===== src/rtl/detour_sign_n.sv =====
`default_nettype none
// detour_sign_n: sequential detour-arrow lamp chaser with left/right fill and hazard flash.
// Rev 1.0 - initial release.
module detour_sign_n #(
  parameter int NUM_LAMPS   = 4,
  parameter int STEP_CYCLES = 1,
  localparam int SW = $clog2(NUM_LAMPS + 1),
  localparam int CW = (STEP_CYCLES > 1) ? $clog2(STEP_CYCLES) : 1
) (
  input  logic                 Clk,
  input  logic                 reset,
  input  logic                 En,
  input  logic                 L_Rbar,
  input  logic                 Hazard,
  output logic [NUM_LAMPS-1:0] Lamps,
  output logic [SW-1:0]        Step,
  output logic                 q_I,
  output logic                 q_L,
  output logic                 q_R,
  output logic                 q_F,
  output logic                 Done
);

  typedef enum logic [1:0] {
    ST_IDLE  = 2'd0,
    ST_LEFT  = 2'd1,
    ST_RIGHT = 2'd2,
    ST_FLASH = 2'd3
  } state_t;

  state_t                 state_q, state_d;
  logic [CW-1:0]          cnt_q, cnt_d;
  logic [SW-1:0]          step_q, step_d;
  logic [NUM_LAMPS-1:0]   lamps_q, lamps_d;
  logic                   done_q, done_d;
  logic                   boundary;
  logic [CW-1:0]          cnt_nxt;

  // Lamp pattern for a given lit count; LEFT fills from the high end.
  function automatic logic [NUM_LAMPS-1:0] fill(input logic left, input logic [SW-1:0] n);
    logic [NUM_LAMPS-1:0] f;
    for (int k = 0; k < NUM_LAMPS; k++) begin
      if (left) f[k] = (k >= NUM_LAMPS - int'(n));
      else      f[k] = (k < int'(n));
    end
    return f;
  endfunction

  always_comb begin
    state_d  = state_q;
    cnt_d    = cnt_q;
    step_d   = step_q;
    lamps_d  = lamps_q;
    done_d   = 1'b0;
    boundary = (cnt_q == CW'(STEP_CYCLES - 1));
    cnt_nxt  = boundary ? '0 : cnt_q + 1'b1;

    if (Hazard) begin
      if (state_q != ST_FLASH) begin
        state_d = ST_FLASH;
        lamps_d = '1;
        cnt_d   = '0;
        step_d  = '0;
      end else begin
        cnt_d = cnt_nxt;
        if (boundary) lamps_d = ~lamps_q;
      end
    end else begin
      case (state_q)
        ST_IDLE: begin
          lamps_d = '0;
          step_d  = '0;
          if (En) begin
            cnt_d = cnt_nxt;
            if (boundary) begin
              state_d = L_Rbar ? ST_LEFT : ST_RIGHT;
              step_d  = SW'(1);
              lamps_d = fill(L_Rbar, SW'(1));
            end
          end else begin
            cnt_d = '0;
          end
        end
        ST_LEFT, ST_RIGHT: begin
          // En is deliberately ignored here so a started chase always completes.
          cnt_d = cnt_nxt;
          if (boundary) begin
            if (step_q == SW'(NUM_LAMPS)) begin
              state_d = ST_IDLE;
              step_d  = '0;
              lamps_d = '0;
              done_d  = 1'b1;
            end else begin
              step_d  = step_q + 1'b1;
              lamps_d = fill(state_q == ST_LEFT, step_q + 1'b1);
            end
          end
        end
        default: begin
          state_d = ST_IDLE;
          lamps_d = '0;
          cnt_d   = '0;
          step_d  = '0;
        end
      endcase
    end
  end

  always_ff @(posedge Clk or posedge reset) begin
    if (reset) begin
      state_q <= ST_IDLE;
      cnt_q   <= '0;
      step_q  <= '0;
      lamps_q <= '0;
      done_q  <= 1'b0;
    end else begin
      state_q <= state_d;
      cnt_q   <= cnt_d;
      step_q  <= step_d;
      lamps_q <= lamps_d;
      done_q  <= done_d;
    end
  end

  assign Lamps = lamps_q;
  assign Step  = step_q;
  assign Done  = done_q;
  assign q_I   = (state_q == ST_IDLE);
  assign q_L   = (state_q == ST_LEFT);
  assign q_R   = (state_q == ST_RIGHT);
  assign q_F   = (state_q == ST_FLASH);

endmodule
`default_nettype wire


===== config.mk =====
export PLATFORM = asap7
export DESIGN_NAME = detour_sign_n
export DESIGN_NICKNAME = d
export VERILOG_FILES = /design/src/rtl/detour_sign_n.sv
export SDC_FILE = /design/constraint.sdc
export NUM_CORES = 1
export LEC_CHECK = 0
export BUFFER_PORTS_ARGS = -buffer_cell BUFx3_ASAP7_75t_R
export CORE_MARGIN = 2.5
export CORE_UTILIZATION = 50
export CORNER = BC
export DETAILED_ROUTE_END_ITERATION = 10
export GPL_TIMING_DRIVEN = 1
export PLACE_DENSITY_LB_ADDON = 0.3
export SYNTH_ARGS = -nofsm -noshare
export SYNTH_HDL_FRONTEND = slang
export SYNTH_SLANG_ARGS = --single-unit

===== constraint.sdc =====
# times in ps, capacitances in fF
create_clock -name Clk -period 450 [get_ports Clk]
set_clock_uncertainty 10 [all_clocks]
set_input_delay 67.5 -clock Clk [delete_from_list [all_inputs] [get_ports Clk]]
set_output_delay 67.5 -clock Clk [all_outputs]
set_load 5 [all_outputs]

==> summary.txt, run 1 <==
Global route
  – Largest net degree at the start of global routing: 11
  – Total Routing Usage GR: 3.22%
  – First-pass GRT wire length: 353 um
  – GRT overflow: 0
  – Vias in the first global route: 720

Floorplan
  – Die W: 9.40 um
  – Starting density of the core: 55.3%
  – Core Footprint: 17.5 sq um
  – Std-Cell Rows: 15
  – Die height: 9.40 um
  – Total die area: 88.3 sq um
  – # IOs: 17

Final layout
  – Layout cell share with drive strength beyond 1: 37.4%
  – Final nets: 106
  – Antenna cells: 0
  – Area growth, synth to finish: 23.8%
  – Non-filler cells, final: 129
  – Fillers: 113

Placed design
  – DP HPWL: 175 um
  – Quantity of I/O buffers inserted on ports: 16
  – Placed cells: 126
  – Gp weighted congestion: 0.488
  – Dpl ws: 253 ps

Power
  – Leak Pwr: 5.96 nW
  – VDD IR max: 4910 uV
  – P per Cell Area: 20100 mW/mm^2

Yosys
  – Top cell type's share of synthesized area: 39.2%
  – Seq/Total Area, Yosys: 39.2%
  – Synth warn: 1
  – Mapped Avg Cell Area: 0.127 sq um
  – Synthesized cell area: 9.67 sq um
  – Cell taking the most area after synthesis: DFFASRHQNx1
  – Synth area leaders: DFFASRHQNx1 (39%), AO21x1 (6.3%), INVx1 (6.3%)
  – Post-synth cell types: 23
  – Flops & latches, synth: 10
  – Post-Syn Instances: 76

Setup path
  – CP Capture Type: output pin
  – Worst EP required: 373 ps
  – CP Cell Sequence: INVx1 -> AND2x2 -> BUFx3
  – Reg2Reg Launch Point: state_q[0]
  – CP max stage cell: DFFASRHQNx1
  – WP data arrival: 154 ps
  – CP startpoint kind: flop
  – Worst Setup SP: state_q[1]
  – Max incr delay on CP: 66 ps
  – Max FO, Critical Path: 10
  – WS Path Type: reg2out

STA
  – Worst Tran Pin Value: 62.5 ps
  – Setup_tns: 0 ps
  – Final setup fails: 0
  – Final worst slack: 218 ps
  – Fin. Hold Viols: 0
  – Slew margin rel.: 80.5%
  – RSZ-0062 raised after global routing: false
  – Slew Limit Fails: 0
  – Fmax: 4320 MHz
  – Fin crit share: 51.5%
  – Period minus WS final: 232 ps

Hold path
  – Hold path start: Lamps[3]
  – Hold Path Class: reg2reg

Clock tree
  – Clock Latency Late Sink: 29 ps
  – CTS resizes: 0
  – Hold-fix buffers at CTS: 0
  – CTS tree: done
  – Longest Clk Path Bufs: 2
  – Htree depth: 1
  – Clock transition at path regs: 14 ps
  – Clk sink count: 10
  – Post-CTS Repair Setup Buffers: 0
  – CTS buffer count: 3
  – CTS Root Cell: BUFx2

Route
  – # DRC: 0
  – Final wirelength: 221 um
  – First drt pass iteration count: 2
  – Drt wl/cell: 1.71 um
  – DR iter-0 viols: 35
  – Vias per std cell: 5.43
  – Vias: 700
  – Antenna Nets Post-Route: 0

Status
  – Status: finished clean

Job
  – Max-Cap Viols: 0
==> power by group <==
group          internal (mW)  switching [mW]  total (mW)
logic                 0.0698          0.0788       0.149
registers             0.0493          0.0229      0.0722
clock network        0.00899          0.0113      0.0203
==> synth_stat cells <==
library cell,n
OA21x2,5
NAND2x1,7
INVx1,14
OAI22x1,2
AND3x1,3
BUFx6f,2
OR2x2,3
BUFx4f,1
XOR2x1,1
INVx2,1
NOR2x1,2
AND2x2,4
NAND3x1,1
AO21x1,7
XNOR2x2,1
OR3x1,3
AND4x1,1
OA211x2,3
DFFASRHQNx1,10
BUFx3,2
AO221x1,1
TIEHIx1,1
OA22x2,1
==> placed cells by master, fill, tap and decap left out <==
cell type    count
BUFx3           16
INVx1           14
DFFASRHQNx1     10
TIEHIx1         10
NAND2x1          7
AO21x1           7
OA21x2           5
AND2x2           4
OR2x2            3
OA211x2          3
AND3x1           3
OR3x1            3
BUFx2            3
OAI22x1          2
NOR2x1           2
INVx2            1
XOR2x1           1
XNOR2x2          1
AO221x1          1
NAND3x1          1
OA22x2           1
AND4x1           1
==> cell families (layout without fill, tap and decap cells) <==
kind of cell,after synthesis,in the layout,share of synthesized area (%)
other,1,10,0.452
flip-flops,10,10,39.2
XOR/XNOR,2,2,3.47
AND/OR/NAND/NOR,24,24,22.6
buffers and inverters,20,34,13.0
AO/OA/AOI/OAI,19,19,21.3
==> layer usage <==
layer  track usage, %  routed length, um
M7                  0                  0
M6                  0                  0
M5               2.23                 17
M4               1.75                 34
M3               6.27                103
M2               5.58                 65
==> sequential cells by signal (all words and copies together), names as in the netlist <==
name / flops
Lamps: 4
state_q: 2
Done: 1
Step: 3
==> final cells by class <==
| type | instances | area [sq um] | share of cell area (%) |
|---|---|---|---|
| Timing Repair Buffer | 16 | 1.40 | 11.7 |
| Sequential cell | 10 | 3.79 | 31.7 |
| Tap cell | 30 | 0.875 | 7.31 |
| Inverter | 15 | 0.671 | 5.60 |
| Multi-Input combinational cell | 45 | 4.58 | 38.2 |
| Clock buffer | 3 | 0.219 | 1.83 |
| Tie cell | 10 | 0.437 | 3.65 |
==> through the flow <==
step	util [%]	hold slack [ps]	power, mW	cell area, sq um
2_1_floorplan	-	34.9	0.196	10.1
3_3_place_gp	67.2	36.4	0.221	11.8
3_5_place_dp	67.2	36.9	0.222	11.8
4_1_cts	68.4	36.9	0.242	12.0
5_1_grt	68.4	38.8	0.249	12.0
6_report	68.4	36.6	0.241	12.0
==> path summary, 6_finish.rpt <==
check / end / slack [ps] / cells after the start
worst max-delay path: q_R / 218 / 3
max in group asynchronous: state_q[1] / 380 / 2
min in group asynchronous: Step[1] / 39 / 2
worst min register to register: Lamps[3] / 37 / 1
worst max register to register: state_q[1] / 265 / 4
worst min-delay path: Lamps[3] / 37 / 1
==> critical path, delay by kind of cell, from the launching register on <==
family	cells	cell delay [ps]
and+or+nand+nor	1	21
DFF	1	66
buffers and inverters	2	37
(Power assumes the default switching activity.)
==> run 2: changes to the inputs <==
--- a/config.mk
+++ b/config.mk
@@ -6,8 +6,9 @@
 export NUM_CORES = 1
 export LEC_CHECK = 0
 export BUFFER_PORTS_ARGS = -buffer_cell BUFx3_ASAP7_75t_R
+export CORE_ASPECT_RATIO = 1.25
 export CORE_MARGIN = 2.5
-export CORE_UTILIZATION = 50
+export CORE_UTILIZATION = 47
 export CORNER = BC
 export DETAILED_ROUTE_END_ITERATION = 10
 export GPL_TIMING_DRIVEN = 1
==> constraint.sdc (replaced) <==
# times in ps, capacitances in fF
create_clock -name Clk -period 205 [get_ports Clk]
set_clock_uncertainty 10 [all_clocks]
set_input_delay 30.75 -clock Clk [delete_from_list [all_inputs] [get_ports Clk]]
set_output_delay 30.75 -clock Clk [all_outputs]
set_load 5 [all_outputs]
==> run 2 against run 1 <==
  * Sequential cell count stayed put
  * Non-clock buffer count stayed put
  * Sequential power is 120% higher
  * Combinational power is 120% higher
  * Register-to-register slack worse by 240 ps
  * Clock-buffer cell count is 1 higher
  * Worst setup slack worse by 210 ps
  * Global-route usage is 0.41 points lower
  * Sequential share of layout area is 0.90 points lower
  * Total power is 130% higher
  * Critical path type unchanged
  * Largest power group unchanged
  * Highest routed layer unchanged
==> summary.txt, run 2 (synthesis gave the netlist of run 1 again) <==
Setup path
  – WP data arrival: 157 ps
  – CP max stage cell: DFFASRHQNx1
  – CP Cell Sequence: INVx1 -> AND2x2 -> BUFx3
  – Crit path depth: 3
  – Max FO, Critical Path: 10
  – CP bufs+invs: 2
  – Reg2reg setup slack: 21 ps
  – Reg2Reg Depth: 4
  – WS Path Type: reg2out
  – CP startpoint kind: flop
  – Worst EP required: 164 ps
  – Reg2Reg Launch Point: state_q[0]
  – Top delay family on crit path: flip-flops
  – CP Capture Type: output pin
  – Max incr delay on CP: 66 ps
  – RR Endpoint: state_q[1]

Final layout
  – Commonest non-fill, non-tap cell in the layout: BUFx3
  – Commonest cells after routing, fill and taps aside: BUFx3 (16), INVx1 (14), DFFASRHQNx1 (10), TIEHIx1 (10)
  – Layout cell share with drive strength beyond 1: 38.0%
  – Antenna cells: 0
  – Non-filler cells, final: 136
  – Largest register FFs: 4
  – Final nets: 106
  – Area growth, synth to finish: 27.4%

Floorplan
  – # IOs: 17
  – Total die area: 91.2 sq um
  – Die height: 10.1 um
  – Starting density of the core: 49.8%
  – Std-Cell Rows: 18
  – Core Footprint: 19.4 sq um
  – Die W: 9.06 um

Hold path
  – Hold Path Class: in2async

Placed design
  – Dpl ws: 23.7 ps
  – DP HPWL: 167 um
  – Gp weighted congestion: 0.467
  – Placed cells: 132
  – Quantity of I/O buffers inserted on ports: 16

Power
  – Leak Pwr: 6.11 nW
  – Power share of the combinational group: 58.9%
  – Internal Power: 303 uW
  – Power Total: 549 uW
  – Sw power: 246 uW
  – P per Cell Area: 44500 mW/mm^2
  – Switching part of the total power: 44.8%
  – Clock Power Share: 12.3%
  – VDD IR max: 9620 uV
  – Share of power burned in registers: 28.9%

Clock tree
  – CTS buffer count: 3
  – Htree depth: 1
  – Post-CTS Repair Setup Buffers: 0
  – CTS tree: done
  – CTS resizes: 0
  – Clock transition at path regs: 15 ps
  – Longest Clk Path Bufs: 2
  – CTS Root Cell: BUFx2
  – Clock Latency Late Sink: 30 ps
  – Hold-fix buffers at CTS: 0
  – Clk sink count: 10

Global route
  – Largest net degree at the start of global routing: 11
  – Vias in the first global route: 701
  – First-pass GRT wire length: 314 um
  – Total Routing Usage GR: 2.81%
  – GRT overflow: 0

STA
  – Fmax: 5060 MHz
  – Fin crit share: 96.4%
  – Slew Limit Fails: 0
  – Final setup fails: 0
  – Setup_tns: 0 ps
  – Final worst slack: 7.41 ps
  – Worst Tran Pin Value: 64.4 ps
  – Period minus WS final: 198 ps
  – Slew margin rel.: 79.9%
  – Fin. Hold Viols: 0
  – RSZ-0062 raised after global routing: false

Route
  – WL M2: 61 um
  – Final wirelength: 198 um
  – # DRC: 0
  – Drt wl/cell: 1.46 um
  – DR iter-0 viols: 21
  – Vias: 711
  – WL M4: 24 um
  – Vias per std cell: 5.23
  – First drt pass iteration count: 4
  – Antenna Nets Post-Route: 0
  – WL M3: 90 um

Job
  – Max-Cap Viols: 0

Status
  – Status: finished clean
-- run 2: cell types whose count changed in the layout (fill, tap and decap cells not counted), sizes merged --
| cell | previous run | this run |
|---|---|---|
| BUF | 19 | 20 |
-- run 2: area by class of cell --
| class | count | area (sq um) |
|---|---|---|
| clock buffers | 4 | 0.394 |
| fillers | 115 | 7.10 |
| inverters | 15 | 0.671 |
| multi-input cells | 45 | 4.58 |
| flip-flops and latches | 10 | 3.79 |
| well taps | 36 | 1.05 |
| tie cells | 10 | 0.437 |
| repair buffers | 16 | 1.40 |
-- run 2: worst max path at each step --
stage	slack, ps	startpoint	endpoint
after floorplan	46	state_q[1]	state_q[0]
after global placement	27	state_q[0]	state_q[0]
after detailed placement	24	state_q[0]	state_q[0]
after CTS	8	state_q[1]	q_R
after global routing	2	state_q[1]	q_R
final	7	state_q[1]	q_R
-- run 2: stage by stage --
step           util, %  hold WS, ps  area (sq um)
3_3_place_gp      61.4         32.8          11.9
2_1_floorplan        -         18.8          10.1
4_1_cts           63.4         1.79          12.3
3_5_place_dp      61.4         33.2          11.9
5_1_grt           63.4         1.34          12.3
6_report          63.4        0.707          12.3
-- run 2: power groups by stage --
stage,registers [mW],clock network (mW),logic (mW)
detailed placement,0.160,0,0.325
CTS,0.159,0.0675,0.326
global placement,0.160,0,0.325
global route,0.162,0.0699,0.338
finish,0.158,0.0674,0.323
floorplan,0.127,0,0.303
-- run 2: per-layer routing --
metal,GRT usage (%),vias up,part of all wire [%]
M1,-,278,-
M2,4.54,388,31
M3,5.23,33,45
M4,1.51,12,12
M5,2.67,0,10
M6,0,0,0
M7,0,-,0
==> run 3: changes to the inputs <==
--- a/config.mk
+++ b/config.mk
@@ -5,10 +5,11 @@
 export SDC_FILE = /design/constraint.sdc
 export NUM_CORES = 1
 export LEC_CHECK = 0
+export ABC_AREA = 1
 export BUFFER_PORTS_ARGS = -buffer_cell BUFx3_ASAP7_75t_R
 export CORE_ASPECT_RATIO = 1.25
 export CORE_MARGIN = 2.5
-export CORE_UTILIZATION = 47
+export CORE_UTILIZATION = 50
 export CORNER = BC
 export DETAILED_ROUTE_END_ITERATION = 10
 export GPL_TIMING_DRIVEN = 1
==> constraint.sdc (replaced) <==
# times in ps, capacitances in fF
create_clock -name Clk -period 208 [get_ports Clk]
set_clock_uncertainty 10 [all_clocks]
set_input_delay 31.2 -clock Clk [delete_from_list [all_inputs] [get_ports Clk]]
set_output_delay 31.2 -clock Clk [all_outputs]
set_load 5 [all_outputs]
==> run 3 against run 2 <==
  * Worst setup slack gained 5.9 ps
  * Register-to-register slack gained 9.7 ps
  * Clock-buffer cell count is the same
==> summary.txt, run 3 <==
Clock tree
  – Clk sink count: 10
  – CTS resizes: 0
  – CTS buffer count: 3
  – Clock transition at path regs: 14 ps
  – CTS tree: done
  – Hold-fix buffers at CTS: 0
  – Htree depth: 1
  – Longest Clk Path Bufs: 2
  – CTS Root Cell: BUFx2
  – Clock Latency Late Sink: 29 ps
  – Post-CTS Repair Setup Buffers: 0

Yosys
  – Cell taking the most area after synthesis: DFFASRHQNx1
  – Top cell type's share of synthesized area: 35.8%
  – Count leader, synth: INVx1
  – Post-Syn Instances: 78
  – Synthesized cell area: 10.6 sq um
  – Main synth FF type: DFFASRHQNx1
  – Synth area leaders: DFFASRHQNx1 (36%), OAI21x1 (7.7%), NAND3x1 (6.1%)
  – Top cells by instance count after synthesis: INVx1 (12), DFFASRHQNx1 (10), NOR2x1 (7), OAI21x1 (7), NAND2x1 (6)
  – Mapped Avg Cell Area: 0.136 sq um
  – Seq/Total Area, Yosys: 35.8%
  – Flops & latches, synth: 10
  – Async SR Flop Fraction: 100%
  – Synth warn: 1
  – Post-synth cell types: 23

Route
  – Vias per std cell: 4.97
  – First drt pass iteration count: 3
  – WL M4: 31 um
  – WL M2: 62 um
  – # DRC: 0
  – Final wirelength: 208 um
  – Antenna Nets Post-Route: 0
  – Uppermost layer routed: M5
  – WL M3: 107 um
  – Vias: 710
  – DR iter-0 viols: 14
  – Drt wl/cell: 1.45 um

Setup path
  – CP startpoint kind: flop
  – WS Path Type: reg2out
  – CP max stage cell: DFFASRHQNx1
  – CP Cell Sequence: INVx1 -> NOR2x1 -> BUFx3
  – CP Capture Type: output pin
  – Max incr delay on CP: 65 ps
  – WP data arrival: 154 ps
  – Max FO, Critical Path: 5
  – Worst EP required: 167 ps

STA
  – Period minus WS final: 195 ps
  – Slew margin rel.: 80.4%
  – Fin. Hold Viols: 0
  – Fmax: 5140 MHz
  – Setup_tns: 0 ps
  – Final setup fails: 0
  – Fin crit share: 93.6%
  – RSZ-0062 raised after global routing: false
  – Worst Tran Pin Value: 62.8 ps
  – Final hold slack: 2.96 ps
  – Slew Limit Fails: 0

Power
  – VDD IR max: 11000 uV
  – Leak Pwr: 7.20 nW
  – P per Cell Area: 44900 mW/mm^2

Final layout
  – Post-route core utilization: 69.9%
  – Area growth, synth to finish: 30.0%
  – Commonest non-fill, non-tap cell in the layout: BUFx3
  – Largest register FFs: 4
  – Commonest cells after routing, fill and taps aside: BUFx3 (17), INVx1 (12), DFFASRHQNx1 (10), TIEHIx1 (10)
  – Antenna cells: 0
  – Fillers: 119
  – Non-filler cells, final: 143
  – Design Area, Final: 13.8 sq um
  – Layout cell share with drive strength beyond 1: 37.4%
  – Final nets: 113

Hold path
  – Hold Path Class: in2async

Placed design
  – Gp weighted congestion: 0.508
  – Dpl cell area: 13.4 sq um
  – DP HPWL: 188 um
  – Placed cells: 139
  – Quantity of I/O buffers inserted on ports: 16

Global route
  – Vias in the first global route: 760
  – First-pass GRT wire length: 337 um
  – Total Routing Usage GR: 2.91%
  – Largest net degree at the start of global routing: 11
  – GRT overflow: 0

Floorplan
  – Std-Cell Rows: 18
  – Total die area: 92.5 sq um
  – Die height: 10.1 um
  – Die W: 9.12 um
  – Core Footprint: 19.7 sq um
  – Starting density of the core: 53.8%
  – # IOs: 17

Job
  – Max-Cap Viols: 0

Status
  – Status: finished clean
run 3: worst paths after layout:
check	startpoint	end	slack (ps)	cells after the start
worst max-delay path	state_q[0]	q_R	13	3
worst min-delay path	reset	state_q[0]	3	2
worst max register to register	state_q[0]	state_q[1]	30	4
worst min register to register	Lamps[0]	Lamps[0]	37	2
max in group asynchronous	reset	Step[0]	174	2
min in group Clk	En	Step[0]	16	4
run 3: cell families (layout without fill, tap and decap cells):
kind of cell,Yosys count,count (layout),share of synthesized area [%]
buf+inv,17,37,8.54
xor+xnor,3,3,4.68
compound gates,19,19,20.2
flops,10,10,35.8
simple gates,28,28,30.3
other cells,1,10,0.413
run 3: power by group:
group	internal, mW	switching, mW	total (mW)
clock	0.0408	0.0253	0.0661
combinational	0.156	0.247	0.403
sequential	0.106	0.0420	0.148
run 3: layer usage:
metal,vias to the layer above,track usage (%)
M4,9,2.39
M7,-,0
M1,289,-
M6,0,0
M3,38,5.98
M2,374,4.71
M5,0,1.21
run 3: critical path, delay by kind of cell (launching register included):
| kind | cells | cell delay [ps] |
|---|---|---|
| buffers and inverters | 2 | 47 |
| and+or+nand+nor | 1 | 11 |
| DFF | 1 | 65 |
run 3: per-stage QoR:
stage | total power [mW] | setup WS [ps]
4_1_cts | 0.622 | 13.3
2_1_floorplan | 0.478 | 34.6
6_report | 0.617 | 13.3
3_5_place_dp | 0.556 | 32.3
5_1_grt | 0.637 | 8.78
3_3_place_gp | 0.551 | 33.7
run 3: final cells by class:
class,count,area [sq um],share of cell area (%)
multi-input combinational,50,5.85,42.5
sequential,10,3.79,27.5
timing repair buffer,17,1.49,10.8
tap,36,1.05,7.63
inverter,16,0.758,5.51
tie,10,0.437,3.18
clock buffer,4,0.394,2.86
